### src/rtl/lif_pkg.sv
// Shared constants and helpers for the LIF neuron bank: default sizing,
// a width-aware saturating adder and the flattened-bus channel slice offset.
package lif_pkg;

    localparam int unsigned W_DEF          = 8;
    localparam int unsigned LEAK_SHIFT_DEF = 3;
    localparam int unsigned REFRAC_CYC_DEF = 4;

    // Unsigned add clamped to 2^width-1; valid for width up to 32.
    function automatic logic [31:0] sat_add(input logic [31:0] a,
                                            input logic [31:0] b,
                                            input int unsigned width);
        logic [32:0] sum;
        logic [32:0] max_val;
        sum     = {1'b0, a} + {1'b0, b};
        max_val = (33'd1 << width) - 33'd1;
        return (sum > max_val) ? max_val[31:0] : sum[31:0];
    endfunction

    function automatic int unsigned ch_lsb(input int unsigned k, input int unsigned w);
        return k * w;
    endfunction

endpackage

### src/rtl/lif_neuron_bank_update.sv
// Combinational single-channel LIF update: leak, saturating integrate,
// threshold compare and refractory countdown. Adaptive threshold under LIF_NB_ADAPT_EN.
module lif_update
    import lif_pkg::*;
#(
    parameter int unsigned W           = W_DEF,
    parameter int unsigned LEAK_SHIFT  = LEAK_SHIFT_DEF,
    parameter int unsigned REFRAC_CYC  = REFRAC_CYC_DEF,
    parameter int unsigned RW          = 3,
    parameter int unsigned ADAPT_INC   = 4,
    parameter int unsigned ADAPT_SHIFT = 2
) (
    input  logic [W-1:0]  v,
    input  logic [RW-1:0] rcnt,
    input  logic [W-1:0]  a,
    input  logic [W-1:0]  i_ext,
    input  logic [W-1:0]  thresh,
    output logic [W-1:0]  v_next,
    output logic [RW-1:0] rcnt_next,
    output logic [W-1:0]  a_next,
    output logic          fire
);

    logic [W-1:0] leaked;
    logic [W-1:0] vn;
    logic [W-1:0] th_eff;
    logic [W-1:0] a_decay;
    logic [W-1:0] a_bumped;

    // Leak term is never larger than v, so the subtraction cannot wrap.
    assign leaked   = v - (v >> LEAK_SHIFT);
    assign vn       = W'(sat_add(32'(leaked), 32'(i_ext), W));
    assign a_decay  = a - (a >> ADAPT_SHIFT);
    assign a_bumped = W'(sat_add(32'(a_decay), 32'(ADAPT_INC), W));

`ifdef LIF_NB_ADAPT_EN
    assign th_eff = W'(sat_add(32'(thresh), 32'(a), W));
`else
    assign th_eff = thresh;
`endif

    always_comb begin
        // NOTE: every output gets a default first so no path leaves one unassigned (no latch).
        v_next    = vn;
        rcnt_next = rcnt;
        a_next    = a_decay;
        fire      = 1'b0;
        if (rcnt != '0) begin
            v_next    = '0;
            rcnt_next = rcnt - RW'(1);
        end else if (vn >= th_eff) begin
            fire      = 1'b1;
            v_next    = '0;
            rcnt_next = RW'(REFRAC_CYC);
            a_next    = a_bumped;
        end
    end

endmodule

### src/rtl/lif_neuron_bank.sv
// Time-multiplexed bank of N_CH LIF neurons sharing one lif_update datapath,
// serviced round-robin. Optional adaptive threshold: define LIF_NB_ADAPT_EN.
module lif_neuron_bank
    import lif_pkg::*;
#(
    parameter int unsigned N_CH        = 4,
    parameter int unsigned W           = W_DEF,
    parameter int unsigned LEAK_SHIFT  = LEAK_SHIFT_DEF,
    parameter int unsigned REFRAC_CYC  = REFRAC_CYC_DEF,
    parameter int unsigned ADAPT_INC   = 4,
    parameter int unsigned ADAPT_SHIFT = 2,
    localparam int unsigned CW         = $clog2(N_CH)
) (
    input  logic              clk,
    input  logic              reset,
    input  logic              en,
    input  logic [N_CH*W-1:0] i_ext,
    input  logic [W-1:0]      thresh,
    output logic [N_CH-1:0]   spike,
    output logic [N_CH*W-1:0] voltage,
    output logic [CW-1:0]     ch_idx,
    output logic              frame_done
);

    // A refractory length of 0 still needs a 1-bit counter that stays at zero.
    localparam int unsigned RW = (REFRAC_CYC > 0) ? $clog2(REFRAC_CYC + 1) : 1;
    localparam logic [CW-1:0] LAST_CH = CW'(N_CH - 1);

    logic [W-1:0]  v_q    [N_CH];
    logic [RW-1:0] rcnt_q [N_CH];
    logic [W-1:0]  i_cur;
    logic [W-1:0]  a_cur;
    logic [W-1:0]  v_next;
    logic [RW-1:0] rcnt_next;
    logic [W-1:0]  a_next;
    logic          fire;

    assign i_cur = i_ext[ch_lsb(ch_idx, W) +: W];

`ifdef LIF_NB_ADAPT_EN
    logic [W-1:0] a_q [N_CH];
    assign a_cur = a_q[ch_idx];

    always_ff @(posedge clk) begin
        if (reset) begin
            for (int k = 0; k < N_CH; k++) a_q[k] <= '0;
        end else if (en) begin
            a_q[ch_idx] <= a_next;
        end
    end
`else
    logic [W-1:0] a_next_unused;
    assign a_cur         = '0;
    assign a_next_unused = a_next;
`endif

    lif_update #(
        .W          (W),
        .LEAK_SHIFT (LEAK_SHIFT),
        .REFRAC_CYC (REFRAC_CYC),
        .RW         (RW),
        .ADAPT_INC  (ADAPT_INC),
        .ADAPT_SHIFT(ADAPT_SHIFT)
    ) u_update (
        .v        (v_q[ch_idx]),
        .rcnt     (rcnt_q[ch_idx]),
        .a        (a_cur),
        .i_ext    (i_cur),
        .thresh   (thresh),
        .v_next   (v_next),
        .rcnt_next(rcnt_next),
        .a_next   (a_next),
        .fire     (fire)
    );

    always_ff @(posedge clk) begin
        if (reset) begin
            // NOTE: the state arrays are plain flops (N_CH entries), so they are reset, unlike a RAM.
            for (int k = 0; k < N_CH; k++) begin
                v_q[k]    <= '0;
                rcnt_q[k] <= '0;
            end
            ch_idx     <= '0;
            spike      <= '0;
            frame_done <= 1'b0;
        end else begin
            // NOTE: non-blocking throughout so the default clear and the indexed set resolve last-wins.
            spike      <= '0;
            frame_done <= 1'b0;
            if (en) begin
                v_q[ch_idx]    <= v_next;
                rcnt_q[ch_idx] <= rcnt_next;
                spike[ch_idx]  <= fire;
                frame_done     <= (ch_idx == LAST_CH);
                ch_idx         <= (ch_idx == LAST_CH) ? '0 : ch_idx + CW'(1);
            end
        end
    end

    for (genvar k = 0; k < N_CH; k++) begin : g_volt
        assign voltage[ch_lsb(k, W) +: W] = v_q[k];
    end

endmodule
### config.mk
export PLATFORM = asap7
export DESIGN_NAME = lif_neuron_bank
export DESIGN_NICKNAME = d
export VERILOG_FILES = /design/src/rtl/lif_pkg.sv /design/src/rtl/lif_neuron_bank_update.sv /design/src/rtl/lif_neuron_bank.sv
export SDC_FILE = /design/constraint.sdc
export NUM_CORES = 1
export LEC_CHECK = 0
export BUFFER_PORTS_ARGS = -buffer_cell BUFx3_ASAP7_75t_R
export CORE_MARGIN = 1
export CORE_UTILIZATION = 35
export CORNER = TC
export CTS_CLUSTER_DIAMETER = 15
export DETAILED_ROUTE_END_ITERATION = 7
export GPL_TIMING_DRIVEN = 0
export RECOVER_POWER = 25
export SLEW_MARGIN = 10
export SYNTH_ARGS = -nofsm -noshare
export SYNTH_HDL_FRONTEND = slang
export SYNTH_SLANG_ARGS = --single-unit
### constraint.sdc
# times in ps, capacitances in fF
create_clock -name clk -period 1280 [get_ports clk]
set_clock_uncertainty 20 [all_clocks]
set_input_delay 64 -clock clk [delete_from_list [all_inputs] [get_ports clk]]
set_output_delay 64 -clock clk [all_outputs]
set_load 1 [all_outputs]
# Yosys cells after proc, flatten, opt, wreduce, memory -nomap -nowiden
# Memory sizes are Yosys's and may differ from the RTL's. A register that Yosys moved wholly into a read port is not among the register bits.
# Cells that the tools add are included.
dict set report word_totals {
  reg_bits 7
  ramBits 44
  in_bits 43
  out_inout_bits 39
  wordCells 47
  n_memories 2
}
dict set report op_classes {
  add_sub_neg 4
  order_cmp 4
  n_eq_ne 1
  shift 1
  muxes 25
  n_bitwise 2
  n_reduce_logical 5
}
# name words width rd rd_clocked_by_memory_dff wr line_no
set memory_table {}
lappend memory_table {v_q 4 8 5 1 4 lif_neuron_bank.sv:29} ;# logic [W-1:0] v_q [N_CH];
lappend memory_table {rcnt_q 4 3 1 1 4 lif_neuron_bank.sv:30} ;# logic [RW-1:0] rcnt_q [N_CH];
# cell count
set ops {}
lappend ops {{$mux W8} 4}
lappend ops {{$shiftx A32 B6 Y8} 1}
lappend ops {{$mux W2} 7}
lappend ops {{$mux W1} 10}
lappend ops {{$add A8 B8 Y9} 1}
lappend ops {{$gt A9 B8 Y1 const B} 1}
lappend ops {{$mux W3} 3}
lappend ops {{$ge A8 B8 Y1} 1}
lappend ops {{$reduce_or A8 Y1} 1}
lappend ops {{$sub A8 B5 Y8} 1}
lappend ops {{$and A4 B4 Y4} 1}
lappend ops {{$lt A2 B3 Y1 const B} 1}
lappend ops {{$reduce_bool A3 Y1} 1}
lappend ops {{$reduce_or A3 Y1} 1}
lappend ops {{$sub A3 B1 Y3 const B} 1}
lappend ops {{$add A2 B1 Y2 const B} 1}
lappend ops {{$demux W1 S2} 1}
lappend ops {{$eq A2 B2 Y1 const B} 1}
lappend ops {{$ge A2 B1 Y1 const B} 1}
lappend ops {{$reduce_or A2 Y1} 1}
lappend ops {{$logic_and A1 B1 Y1} 1}
lappend ops {{$not A1 Y1} 1}

# Logic depth before layout (Yosys ltp)
# Gate-level depths: netlist of run 1.
dict set report logic_depth {
  ltp_word 8
  ltp_mapped 24
  ltp_nobuf 21
}

# Hierarchy
# A second synthesis of run 1 with hierarchy kept.
dict set report hier_totals {
  cells_unflattened 609
  area_unflattened_um2 68.672
}
# module instances cells_each area_per_inst_um2 seq_area_each_um2
set modules_own_cells {}
lappend modules_own_cells {lif_neuron_bank 1 412 46.656 15.455}
lappend modules_own_cells {lif_update 1 197 22.016 0.000}

# Worst setup path after synthesis of run 1
# No wires, ideal clock.
dict set report synth_timing {
  path_type {flip-flop to flip-flop}
  from {register (tool-made name)}
  to {memory v_q[2][2] (netlist name)}
  setup_ps 6.3
  arrival_time_ps 661.3
  required_time_ps 1253.7
  setup_slack_ps 592.4
  path_stages_with_launch 23
  path_buffers 3
  period_less_slack_ps 687.6
  path_cell_list {DFFHQNx1 > BUFx6f > BUFx6f > NAND2x1 > OA211x2 > AO211x2 > INVx3 > FAx1 > INVx1 > FAx1 > INVx1 > FAx1 > FAx1 > INVx1 > AO31x2 > AO221x1 > AND4x1 > NOR2x1 > OA211x2 > OR3x1 > OA21x2 > BUFx3 > AO32x1}
}
# element line_no
set synth_lines {}
lappend synth_lines {{end: declaration} lif_neuron_bank.sv:29}

==> summary.md, run 1 <==
| Metric | Value |
|---|---|
| Status | completed |
| Max Cap Viol | 0 |
| Number of setup violations in the final report | 0 |
| Reg area | around 15 um^2 |
| Max-Slew Margin vs Limit | around three quarters |
| Period utilization | 60.4% |
| Final Power | ~0.34 mW |
| Synth warn | 1 |
| Postcts setup bufs | 0 |
| Worst hold path type | primary input to register |
| Commonest cells after routing, fill and taps aside | INVx1, BUFx3, DFFHQNx1 |
| Fin util | 42.5% |
| DR pass1 iterations | 3 |
| Syn nets | a little over 500 |
| # hold bufs at CTS | 0 |
| Remaining Overflow, GRT | 0 |
| DRC | 0 |
| Via density | 7.05 |
| Pre-CTS worst setup slack | around 520 ps |
| Final hold violations | 0 |
| Synth top area cells | DFFHQNx1, AO32x1, INVx1 |
| Delay-heaviest family, CP | compound AO/OA/AOI/OAI gates |
| WP data required | between 1000 and 1500 ps |
| Max IR drop VDD | roughly 1.2 mV |
| Async S/R FF share, synth | 0% |
| Die area | ~220 um^2 |
| Die height | ~15 um |
| Sequential area share after synthesis | a little over a quarter |
| Worst slew pin tran | 79.8 ps |
| Total core area | 157 um^2 |
| Worst EP arrival | 808 ps |
| Fin. max-slew vios | 0 |
| Area leader, netlist | DFFHQNx1 |
| GPL Wtd Cong | about 0.56 |
| Area grow syn2layout | 18.2% |
| Synth top area share | 27.4% |
| Placed cells | around 640 |
| First-pass GRT wire length | approximately 2100 um |
| CP max stage cell | DFFHQNx1 |
| Fraction of layout cells with a size suffix above 1 | 43.0% |
| Mapped Cells | roughly 460 |
| Synthesized flop and latch total | 53 |
| Netlist cell types | between 40 and 50 |
| Number of cells on the critical path | 21 |
| Detailed Route Iter0 Violations | between 70 and 80 |
| Kind of critical path | register to register |
| Post-Layout Cell Count | between 600 and 700 |
| Row count | 46 |
| Post-Syn Area | roughly 56 um^2 |
| Via count | 4,535 |
| Leak | between 60 and 70 nW |
| CP Capture Type | register |
| Average wire per standard cell | 2.12 um |
| PortBufs | between 80 and 90 |
| HPWL after DPL | approximately 1100 um |
| CTS Buffer Depth | 2 |
| Vias in the first global route | around 4.3k |
| Crit path capture | v_q[2][3] |
| WL final | 1360 um |
| Initial core utilization | 36.0% |
| Worst reg-to-reg path cell count | 21 |
| Final setup margin | 507 ps |
| Worst-path cell chain | INVx1, BUFx3, AO211x2, NAND2x1, INVx2, FAx1, INVx1, FAx1, INVx1, FAx1, FAx1, INVx1, AO31x2, AO221x1, AND4x1, NOR2x1, OA211x2, OR3x1, OA21x2, BUFx3, AO32x1 |
| Max stage delay on crit path | 79 ps |
| RSZ-0062 raised after global routing | false |
| CP Max Fanout | 10 |
| ANT nets after route | 0 |
| Root Driver | BUFx4 |
| Ant diodes | 0 |
| Tot GR Track Use | a little under 8% |
| Ports | 82 |
| Setup crit start kind | register |
| CP Buf/Inv Count | 7 |
| CTS tree | built |
| Die Span X | approximately 15 um |
| PD cells | 5030 nW/um^2 |
| CTS Sinks | between 50 and 60 |
| Maximum clock rate | around 1300 MHz |
| Synthesized area per cell | ~0.12 um^2 |
| Setup TNS | 0 ps |
| Post-cts resize count | 0 |
| Worst R2R Setup Slack | 507 ps |
| TritonCTS Buffers | 5 |
| Worst-path clk slew | approximately 28 ps |
| Synth Flop Type | DFFHQNx1 |
| Filler instances | about 840 |
| Multi-input logic area | 35.3 um^2 |
| Final min period | around 770 ps |
| Largest net degree at the start of global routing | 16 |
| Reg-to-reg endpoint | v_q[2][3] |
| Most common cell after layout, fill and taps aside | INVx1 |
| Fin nets | ~600 |
| Worst-skew pair later-pin latency | about 60 ps |
| Htree depth | 2 |
## cells by family (layout without fill, tap and decap cells)
family | after synthesis | in the layout | share of synthesized area [%]
compound gates | 147 | 147 | 34.0
fa+ha+maj | 9 | 9 | 2.61
xor+xnor | 17 | 17 | 4.85
simple gates | 131 | 131 | 21.1
flops | 53 | 53 | 27.4
buf+inv | 106 | 194 | 10.1
## worst min-delay path: stages
cell and delay, ps:
BUFx3 16, NAND2x1 13, AND3x1 18
## metrics by stage
step	instance area [um^2]	hold slack (ps)
after floorplan	56.5	42.2
after global placement	66.2	43.7
after detailed placement	66.2	43.6
after CTS	67.0	14.4
after global routing	66.7	15.1
final	66.7	15.4
## report_power, final
| part | internal, mW | switching [mW] | total, mW |
|---|---|---|---|
| Sequential | 0.0607 | 0.00376 | 0.0645 |
| Clock | 0.0107 | 0.0153 | 0.0261 |
| Combinational | 0.112 | 0.133 | 0.245 |
| Total | 0.184 | 0.152 | 0.336 |
## cell type report
class                   instances  area share, %
multi-input cells             304           52.9
inverters                      83           5.57
clock inverters                 1          0.109
clock buffers                   6           1.07
flip-flops and latches         53           23.2
plain buffers                  23           2.99
well taps                      92           4.02
repair buffers                 81           10.2
## cells in the mapped netlist, types with 5 or more instances
master / instances
BUFx2: 15
AND4x1: 8
AND2x2: 30
OA21x2: 6
OR2x2: 13
INVx1: 79
AND3x1: 5
AO211x2: 12
MAJx2: 5
OR3x1: 14
NAND2x1: 37
NOR2x1: 17
AOI211x1: 10
OA211x2: 28
AOI21x1: 5
AO32x1: 34
AO21x1: 22
OAI21x1: 12
DFFHQNx1: 53
XNOR2x2: 14
## metal layers
| layer | track usage [%] | share of wire [%] | wire length, um | vias up |
|---|---|---|---|---|
| M1 | - | - | - | 1783 |
| M2 | 17.5 | 38 | 519 | 2451 |
| M3 | 16.1 | 49 | 668 | 239 |
| M4 | 2.03 | 8.3 | 113 | 62 |
| M5 | 2.15 | 4.3 | 58 | 0 |
| M6 | 0 | 0 | 0 | 0 |
| M7 | 0 | 0 | 0 | - |
## registers in the layout, summed over array words and instances (netlist names), named ones only
| signal | flops |
|---|---|
| ch_idx | 2 |
| frame_done | 1 |
| spike | 4 |
| v_q | 32 |
| rcnt_q | 12 |
## how the worst min path moves through the flow
stage	from	end	slack [ps]	cells after the start
2_1_floorplan	rcnt_q[3][0]	rcnt_q[3][0]	42	2
3_3_place_gp	rcnt_q[3][0]	rcnt_q[3][0]	44	2
3_5_place_dp	rcnt_q[3][0]	rcnt_q[3][0]	44	2
4_1_cts	en	ch_idx[0]	14	3
5_1_grt	en	ch_idx[0]	15	3
6_report	en	ch_idx[0]	15	3
No activity file was read; power rests on OpenSTA's default activity.
==> inputs of run 2 (changes only) <==
ABC_AREA = 1   (was unset)
clock period = 630 ps   (was 1280 ps; I/O delays follow)
==> run 2 against run 1 <==
Effect of this change: the run now ends with setup timing unresolved; maximum frequency is 13% higher; register-to-register slack worse by 560 ps; sequential power is 72% higher; worst hold slack worse by 7.9 ps; flip-flop and latch count stayed put; utilization is 1.4 points higher; non-clock buffer count is 23 higher; power is 36% higher; highest routed layer unchanged; count of clock-buffer cells in the layout stayed put; synthesized cell count is 7.1% higher; final cell count is 11% higher; wire length is 2.1% higher.
==> summary.md, run 2 <==
| Metric | Value |
|---|---|
| Worst-skew pair later-pin latency | 60 ps (about the same) |
| Global Route M4 Usage | 1.33% (-0.70 points) |
| GR Layer Usage M3 | 15.7% (-0.37 points) |
| Detailed Route Iter0 Violations | 51 (-32%) |
| Final min period | 687 ps (-86.4 ps) |
| DR pass1 iterations | 3 (unchanged) |
| HP Start | en |
| Fin nets | 663 (+11%) |
| CTS tree | built |
| Crit path top cell by count | NOR2x2 |
| Via count | 4,516 (-0.42%) |
| Final setup margin | -56.7 ps (-564 ps) |
| Worst reg-to-reg path cell count | 28 (+33%) |
| Synthesized flop and latch total | 53 (unchanged) |
| Row count | 48 (+4.3%) |
| CP Capture Type | register |
| GPL Wtd Cong | 0.557 (-1.2%) |
| Htree depth | 2 (unchanged) |
| Mapped Cells | 496 (+7.1%) |
| Total core area | 170 um^2 (+8.4%) |
| Sequential area share after synthesis | 25.4% (-1.9 points) |
| Worst slew pin tran | 127 ps (+47.1 ps) |
| Tot GR Track Use | 7.55% (-0.24 points) |
| Syn nets | 543 (+6.5%) |
| Max Cap Viol | 0 (unchanged) |
| ANT nets after route | 0 (unchanged) |
| Setup crit start kind | register |
| GRT M2 Usage | 17.1% (-0.39 points) |
| PD cells | 6100 nW/um^2 (+21%) |
| Post-Syn Area | 60.8 um^2 (+7.6%) |
| First-pass GRT wire length | 2200 um (+3.5%) |
| Number of setup violations in the final report | 40 (+40) |
| Max IR drop VDD | 1.89 mV (+58%) |
| HPWL after DPL | 1130 um (+2.3%) |
| Synth Flop Type | DFFHQNx1 |
| Worst EP arrival | 711 ps (-97 ps) |
| Netlist cell types | 32 (-27%) |
| CTS Sinks | 53 (unchanged) |
| Final hold violations | 0 (unchanged) |
| CTS Buffer Depth | 2 (unchanged) |
| Commonest cells after routing, fill and taps aside | BUFx3, INVx1, NOR2x1 |
| Worst hold stages | 4 (+1) |
| Worst R2R Setup Slack | -57 ps (-564 ps) |
| Remaining Overflow, GRT | 0 (unchanged) |
| Max stage delay on crit path | 58 ps (-22 ps) |
| Maximum clock rate | 1460 MHz (+13%) |
| Async S/R FF share, synth | 0% (unchanged) |
| Vias in the first global route | 4,489 (+4.1%) |
| Die area | 230 um^2 (+6.6%) |
| Synth warn | 1 (unchanged) |
| Root Driver | BUFx4 |
| Placed cells | 672 (+5.7%) |
| Post-Layout Cell Count | 713 (+11%) |
| Area leader, netlist | DFFHQNx1 |
| Worst hold path type | primary input to register |
| Largest net degree at the start of global routing | 17 (+1) |
| CP max stage cell | DFFHQNx1 |
| PortBufs | 80 (-1.2%) |
| Fin util | 43.9% (+1.4 points) |
| Fin. max-slew vios | 0 (unchanged) |
| Most common cell after layout, fill and taps aside | BUFx3 |
| Synth top area cells | DFFHQNx1, OAI21x1, NOR2x1 |
| Leak | 67.3 nW (+11%) |
| Fraction of layout cells with a size suffix above 1 | 32.6% (-10 points) |
| Synth top area share | 25.4% (-1.9 points) |
| Worst-path clk slew | 30 ps (+2 ps) |
| Failing checks | setup timing |
| Worst hold margin | 7.55 ps (-7.85 ps) |
| Die Span X | 15.2 um (+3.2%) |
| Via density | 6.33 (-10%) |
| Status | finished with violations |
| Max-Slew Margin vs Limit | 60.3% (-15 points) |
| RSZ-0062 raised after global routing | true |
| Largest Register | v_q |
| Largest register FFs | 32 (unchanged) |
| CP Max Fanout | 8 (-2) |
| WL final | 1390 um (+2.1%) |
| TritonCTS Buffers | 5 (unchanged) |
| Cell area after layout | 74.7 um^2 (+12%) |
| DRC | 0 (unchanged) |
| Ant diodes | 0 (unchanged) |
| Period utilization | 109% (+49 points) |
| Ports | 82 (unchanged) |
| Reg-to-reg endpoint | v_q[1][1] |
| Grt peak-use layer | M2 |
| Synthesized area per cell | 0.123 um^2 (+0.46%) |
| Synth cell count leaders | INVx1, NOR2x1, OAI21x1 |
| Area grow syn2layout | 22.9% |
| Initial core utilization | 35.7% (-0.25 points) |
| Die height | 15.2 um (+3.2%) |
| WP data required | 654 ps (-660 ps) |
| Average wire per standard cell | 1.95 um (-8.0%) |
| Placed Area | 70.7 um^2 (+6.8%) |
| Largest registers | v_q x32, rcnt_q x12, spike x4 |
| Count leader, synth | INVx1 |
| Kind of critical path | register to register |
==> run 2: cell types whose count changed in the layout (fill, tap and decap cells not counted), moves of 15 or more <==
cell     before  now
BUFx2        36   21
BUFx3        64   97
AO32x1       34    8
AOI21x1       5   35
NAND2x1      37   56
OAI21x1      12   62
OA211x2      28    0
NOR2x1       17   67
==> run 2: critical path: cells and delay by family (launching register included) <==
family,cells,cell delay [ps]
buffers and inverters,9,176
adder cells (fa/ha/maj),4,147
AND/OR/NAND/NOR,8,128
AO/OA/AOI/OAI,7,125
flip-flops,1,58
==> run 2: where the power goes <==
| part | total, mW | internal (mW) | switching (mW) |
|---|---|---|---|
| logic | 0.290 | 0.116 | 0.174 |
| registers | 0.111 | 0.107 | 0.00349 |
| clock network | 0.0548 | 0.0225 | 0.0323 |
| total | 0.456 | 0.245 | 0.210 |
==> run 2: worst max-delay path by stage <==
stage | slack (ps) | endpoint
finish | -57 | v_q[1][1]
global route | -95 | v_q[1][7]
CTS | -62 | v_q[2][7]
detailed placement | -166 | v_q[3][7]
global placement | -160 | v_q[3][7]
floorplan | -91 | v_q[3][0]
==> run 2: metal layers <==
metal / share of wire (%) / wire length (um)
M4: 6.8 / 94
M6: 0 / 0
M2: 39 / 542
M5: 4.0 / 56
M7: 0 / 0
M3: 50 / 695
==> run 2: final cells by class <==
type / count / area (um^2)
fill: 899 / 95.4
inverter: 85 / 3.91
buffer: 14 / 2.13
clock inverter: 2 / 0.146
timing repair buffer: 113 / 9.84
tap: 96 / 2.80
sequential: 53 / 15.5
clock buffer: 6 / 0.714
multi-input combinational: 344 / 39.7
==> run 2: timing repair <==
| item | 4_1_cts | 5_1_grt |
|---|---|---|
| hold endpoints to repair | 7 | 0 |
| setup buffers | 22 | 7 |
| gates resized for setup | 4 | 1 |
| cloned | 1 | 0 |
| pin swaps | 14 | 3 |
| endpoints found under the setup margin | 40 | 40 |
| hold buffers | 4 | 0 |
==> run 2: cell families (layout without fill, tap and decap cells) <==
logic type      Yosys count  count (layout)  share of synthesized area, %
fa+ha+maj                 6               6                          1.78
buf+inv                  99             220                          9.69
xor+xnor                 13              13                          3.43
simple gates            178             178                          31.0
compound gates          147             147                          28.7
flops                    53              53                          25.4
==> run 2: per-stage QoR <==
step | setup slack [ps] | TNS [ps] | power [mW]
4_1_cts | -61.6 | -2226 | 0.457
6_report | -56.7 | -1989 | 0.456
2_1_floorplan | -91.5 | -3179 | 0.340
3_3_place_gp | -160 | -5809 | 0.372
3_5_place_dp | -166 | -6052 | 0.375
5_1_grt | -94.8 | -3478 | 0.474
==> inputs of run 3 (changes only) <==
CORE_MARGIN = 1.2   (was 1)
clock period = 730 ps   (was 630 ps; I/O delays follow)
==> run 3 against run 2 <==
Effect of this change: the flow now finishes without violations; sequential share of layout area up 0.20 points; register-to-register slack better by 88 ps; utilization down 0.43 points; worst hold slack better by 6.3 ps; critical path type unchanged.
==> summary.md, run 3 (synthesized netlist as in run 2, its figures left out) <==
| Metric | Value |
|---|---|
| Worst-path clk slew | 27 ps (-4 ps) |
| Area grow syn2layout | 21.7% |
| Die height | 15.6 um (+2.6%) |
| Total core area | 170 um^2 (unchanged) |
| Fin nets | 660 (-0.45%) |
| Die area | 243 um^2 (+5.3%) |
| Maximum clock rate | 1430 MHz (-1.7%) |
| Remaining Overflow, GRT | 0 (unchanged) |
| Max IR drop VDD | 2.20 mV (+16%) |
| Logic gate share of total power | 64.5% (+0.8 points) |
| Root Driver | BUFx4 |
| Setup crit start kind | register |
| CP max stage cell | DFFHQNx1 |
| Kind of critical path | register to register |
| Clock power frac | 11.3% (-0.7 points) |
| GPL Wtd Cong | 0.547 (-1.7%) |
| DR pass1 iterations | 2 (-1) |
| Via count | 4,554 (+0.84%) |
| Most common cell after layout, fill and taps aside | BUFx3 |
| Vias in the first global route | 4,293 (-4.4%) |
| Filler instances | 868 (-3.4%) |
| Ports | 82 (unchanged) |
| PD cells | 5320 nW/um^2 (-13%) |
| WP data required | 755 ps (+100 ps) |
| Largest registers | v_q x32, rcnt_q x12, spike x4 |
| CP Max Fanout | 10 (+2) |
| Sw power | 0.180 mW (-14%) |
| Largest net degree at the start of global routing | 15 (-2) |
| Fin. max-slew vios | 0 (unchanged) |
| Row count | 48 (unchanged) |
| CTS Buffer Depth | 2 (unchanged) |
| Global Route M4 Usage | 1.46% (+0.13 points) |
| Worst-skew pair later-pin latency | 59 ps (about the same) |
| ANT nets after route | 0 (unchanged) |
| Worst EP arrival | 723 ps (+12 ps) |
| DRC | 0 (unchanged) |
| CP Capture Type | register |
| Internal power | 0.214 mW (-13%) |
| Commonest cells after routing, fill and taps aside | BUFx3, INVx1, NOR2x1 |
| Grt peak-use layer | M2 |
| Largest Register | v_q |
| Fraction of layout cells with a size suffix above 1 | 31.7% (-0.88 points) |
| CTS tree | built |
| Setup TNS | 0 ps (+1989 ps) |
| Final min period | 698 ps (+11.6 ps) |
| Period utilization | 95.7% (-13 points) |
| Final hold violations | 0 (unchanged) |
| Switching Fraction | 45.7% (-0.44 points) |
| Htree depth | 2 (unchanged) |
| Crit path top cell by count | OAI21x1 |
| Fin util | 43.5% (-0.43 points) |
| Number of setup violations in the final report | 0 (-100%) |
| Max-Slew Margin vs Limit | 60.0% (-0.33 points) |
| WL final | 1390 um (-0.22%) |
| Average wire per standard cell | 1.96 um (+0.49%) |
| First-pass GRT wire length | 2180 um (-1.3%) |
| Leak | 66.1 nW (-1.7%) |
| Max Cap Viol | 0 (unchanged) |
| Status | completed |
| GR Layer Usage M3 | 14.1% (-1.6 points) |
| Worst reg-to-reg path cell count | 27 (-3.6%) |
| PortBufs | 80 (unchanged) |
| CTS Sinks | 53 (unchanged) |
| Worst hold path type | primary input to register |
| Tot GR Track Use | 7.00% (-0.56 points) |
| Initial core utilization | 35.7% (unchanged) |
| Max stage delay on crit path | 56 ps (about the same) |
| Seq pwr share | 24.3% (about the same) |
| Detailed Route Iter0 Violations | 48 (-5.9%) |
| TritonCTS Buffers | 5 (unchanged) |
| Via density | 6.43 (+1.6%) |
| Die Span X | 15.6 um (+2.6%) |
| Largest register FFs | 32 (unchanged) |
| Worst hold stages | 4 (unchanged) |
| Worst slew pin tran | 128 ps (+1.05 ps) |
| HPWL after DPL | 1120 um (-0.72%) |
| Ant diodes | 0 (unchanged) |
| GRT M2 Usage | 16.2% (-0.91 points) |
## run 3: changes by cell type in the layout (fill, tap and decap cells not counted)
cell     delta
NOR2x1      +2
AND2x2      +1
INVx3       -2
NOR2x2      -2
AND2x4      -1
BUFx4f      +1
BUFx12f     -1
BUFx3       -3
## run 3: worst paths after layout
kind,startpoint,endpoint,slack [ps]
setup reg to reg,register,rcnt_q[1][2],32
setup / recovery,register,rcnt_q[1][2],32
hold / removal,en,register,14
hold reg to reg,rcnt_q[1][0],rcnt_q[1][0],45
## run 3: cell type report
cell class	instances	area, um^2	share of cell area, %
Inverter	85	3.91	5.28
Tap cell	96	2.80	3.78
Buffer	14	1.98	2.68
Clock buffer	6	0.714	0.966
Multi-Input combinational cell	344	39.5	53.4
Sequential cell	53	15.5	20.9
Timing Repair Buffer	110	9.58	12.9
## run 3: repair_timing
action,CTS,global route
pin swaps,5,13
hold buffers,3,0
resized for setup,1,4
setup buffers,6,20
endpoints found under the hold margin,5,0
gates cloned,0,1
endpoints found under the setup margin,39,36
## run 3: metal layers
metal	wire length [um]	part of all wire (%)
M2	546	39
M3	685	49
M4	97	7.0
M5	57	4.1
M6	0	0
M7	0	0
## run 3: worst max-delay path, delay by kind of cell, from the launching register on
| family | cells | cell delay (ps) |
|---|---|---|
| adder cells (fa/ha/maj) | 4 | 151 |
| flip-flops | 1 | 56 |
| AND/OR/NAND/NOR | 7 | 112 |
| AO/OA/AOI/OAI | 8 | 155 |
| buffers and inverters | 8 | 176 |
## run 3: power by group through the flow
stage | combinational [mW] | clock, mW | sequential (mW)
floorplan | 0.195 | 0 | 0.0991
global placement | 0.221 | 0 | 0.0994
detailed placement | 0.223 | 0 | 0.0994
CTS | 0.235 | 0.0449 | 0.0956
global route | 0.266 | 0.0467 | 0.0958
finish | 0.254 | 0.0443 | 0.0955
## run 3: per-stage QoR
step | total power, mW | hold WS [ps] | instance area (um^2) | setup slack (ps) | instances
3_3_place_gp | 0.321 | 44.5 | 70.6 | -62.8 | 672
3_5_place_dp | 0.322 | 44.6 | 70.6 | -70.1 | 672
5_1_grt | 0.409 | 12.9 | 74.0 | -0.179 | 708
2_1_floorplan | 0.294 | 27.2 | 60.8 | 2.07 | 496
4_1_cts | 0.376 | 13.3 | 72.2 | 1.68 | 687
6_report | 0.394 | 13.8 | 74.0 | 31.7 | 708
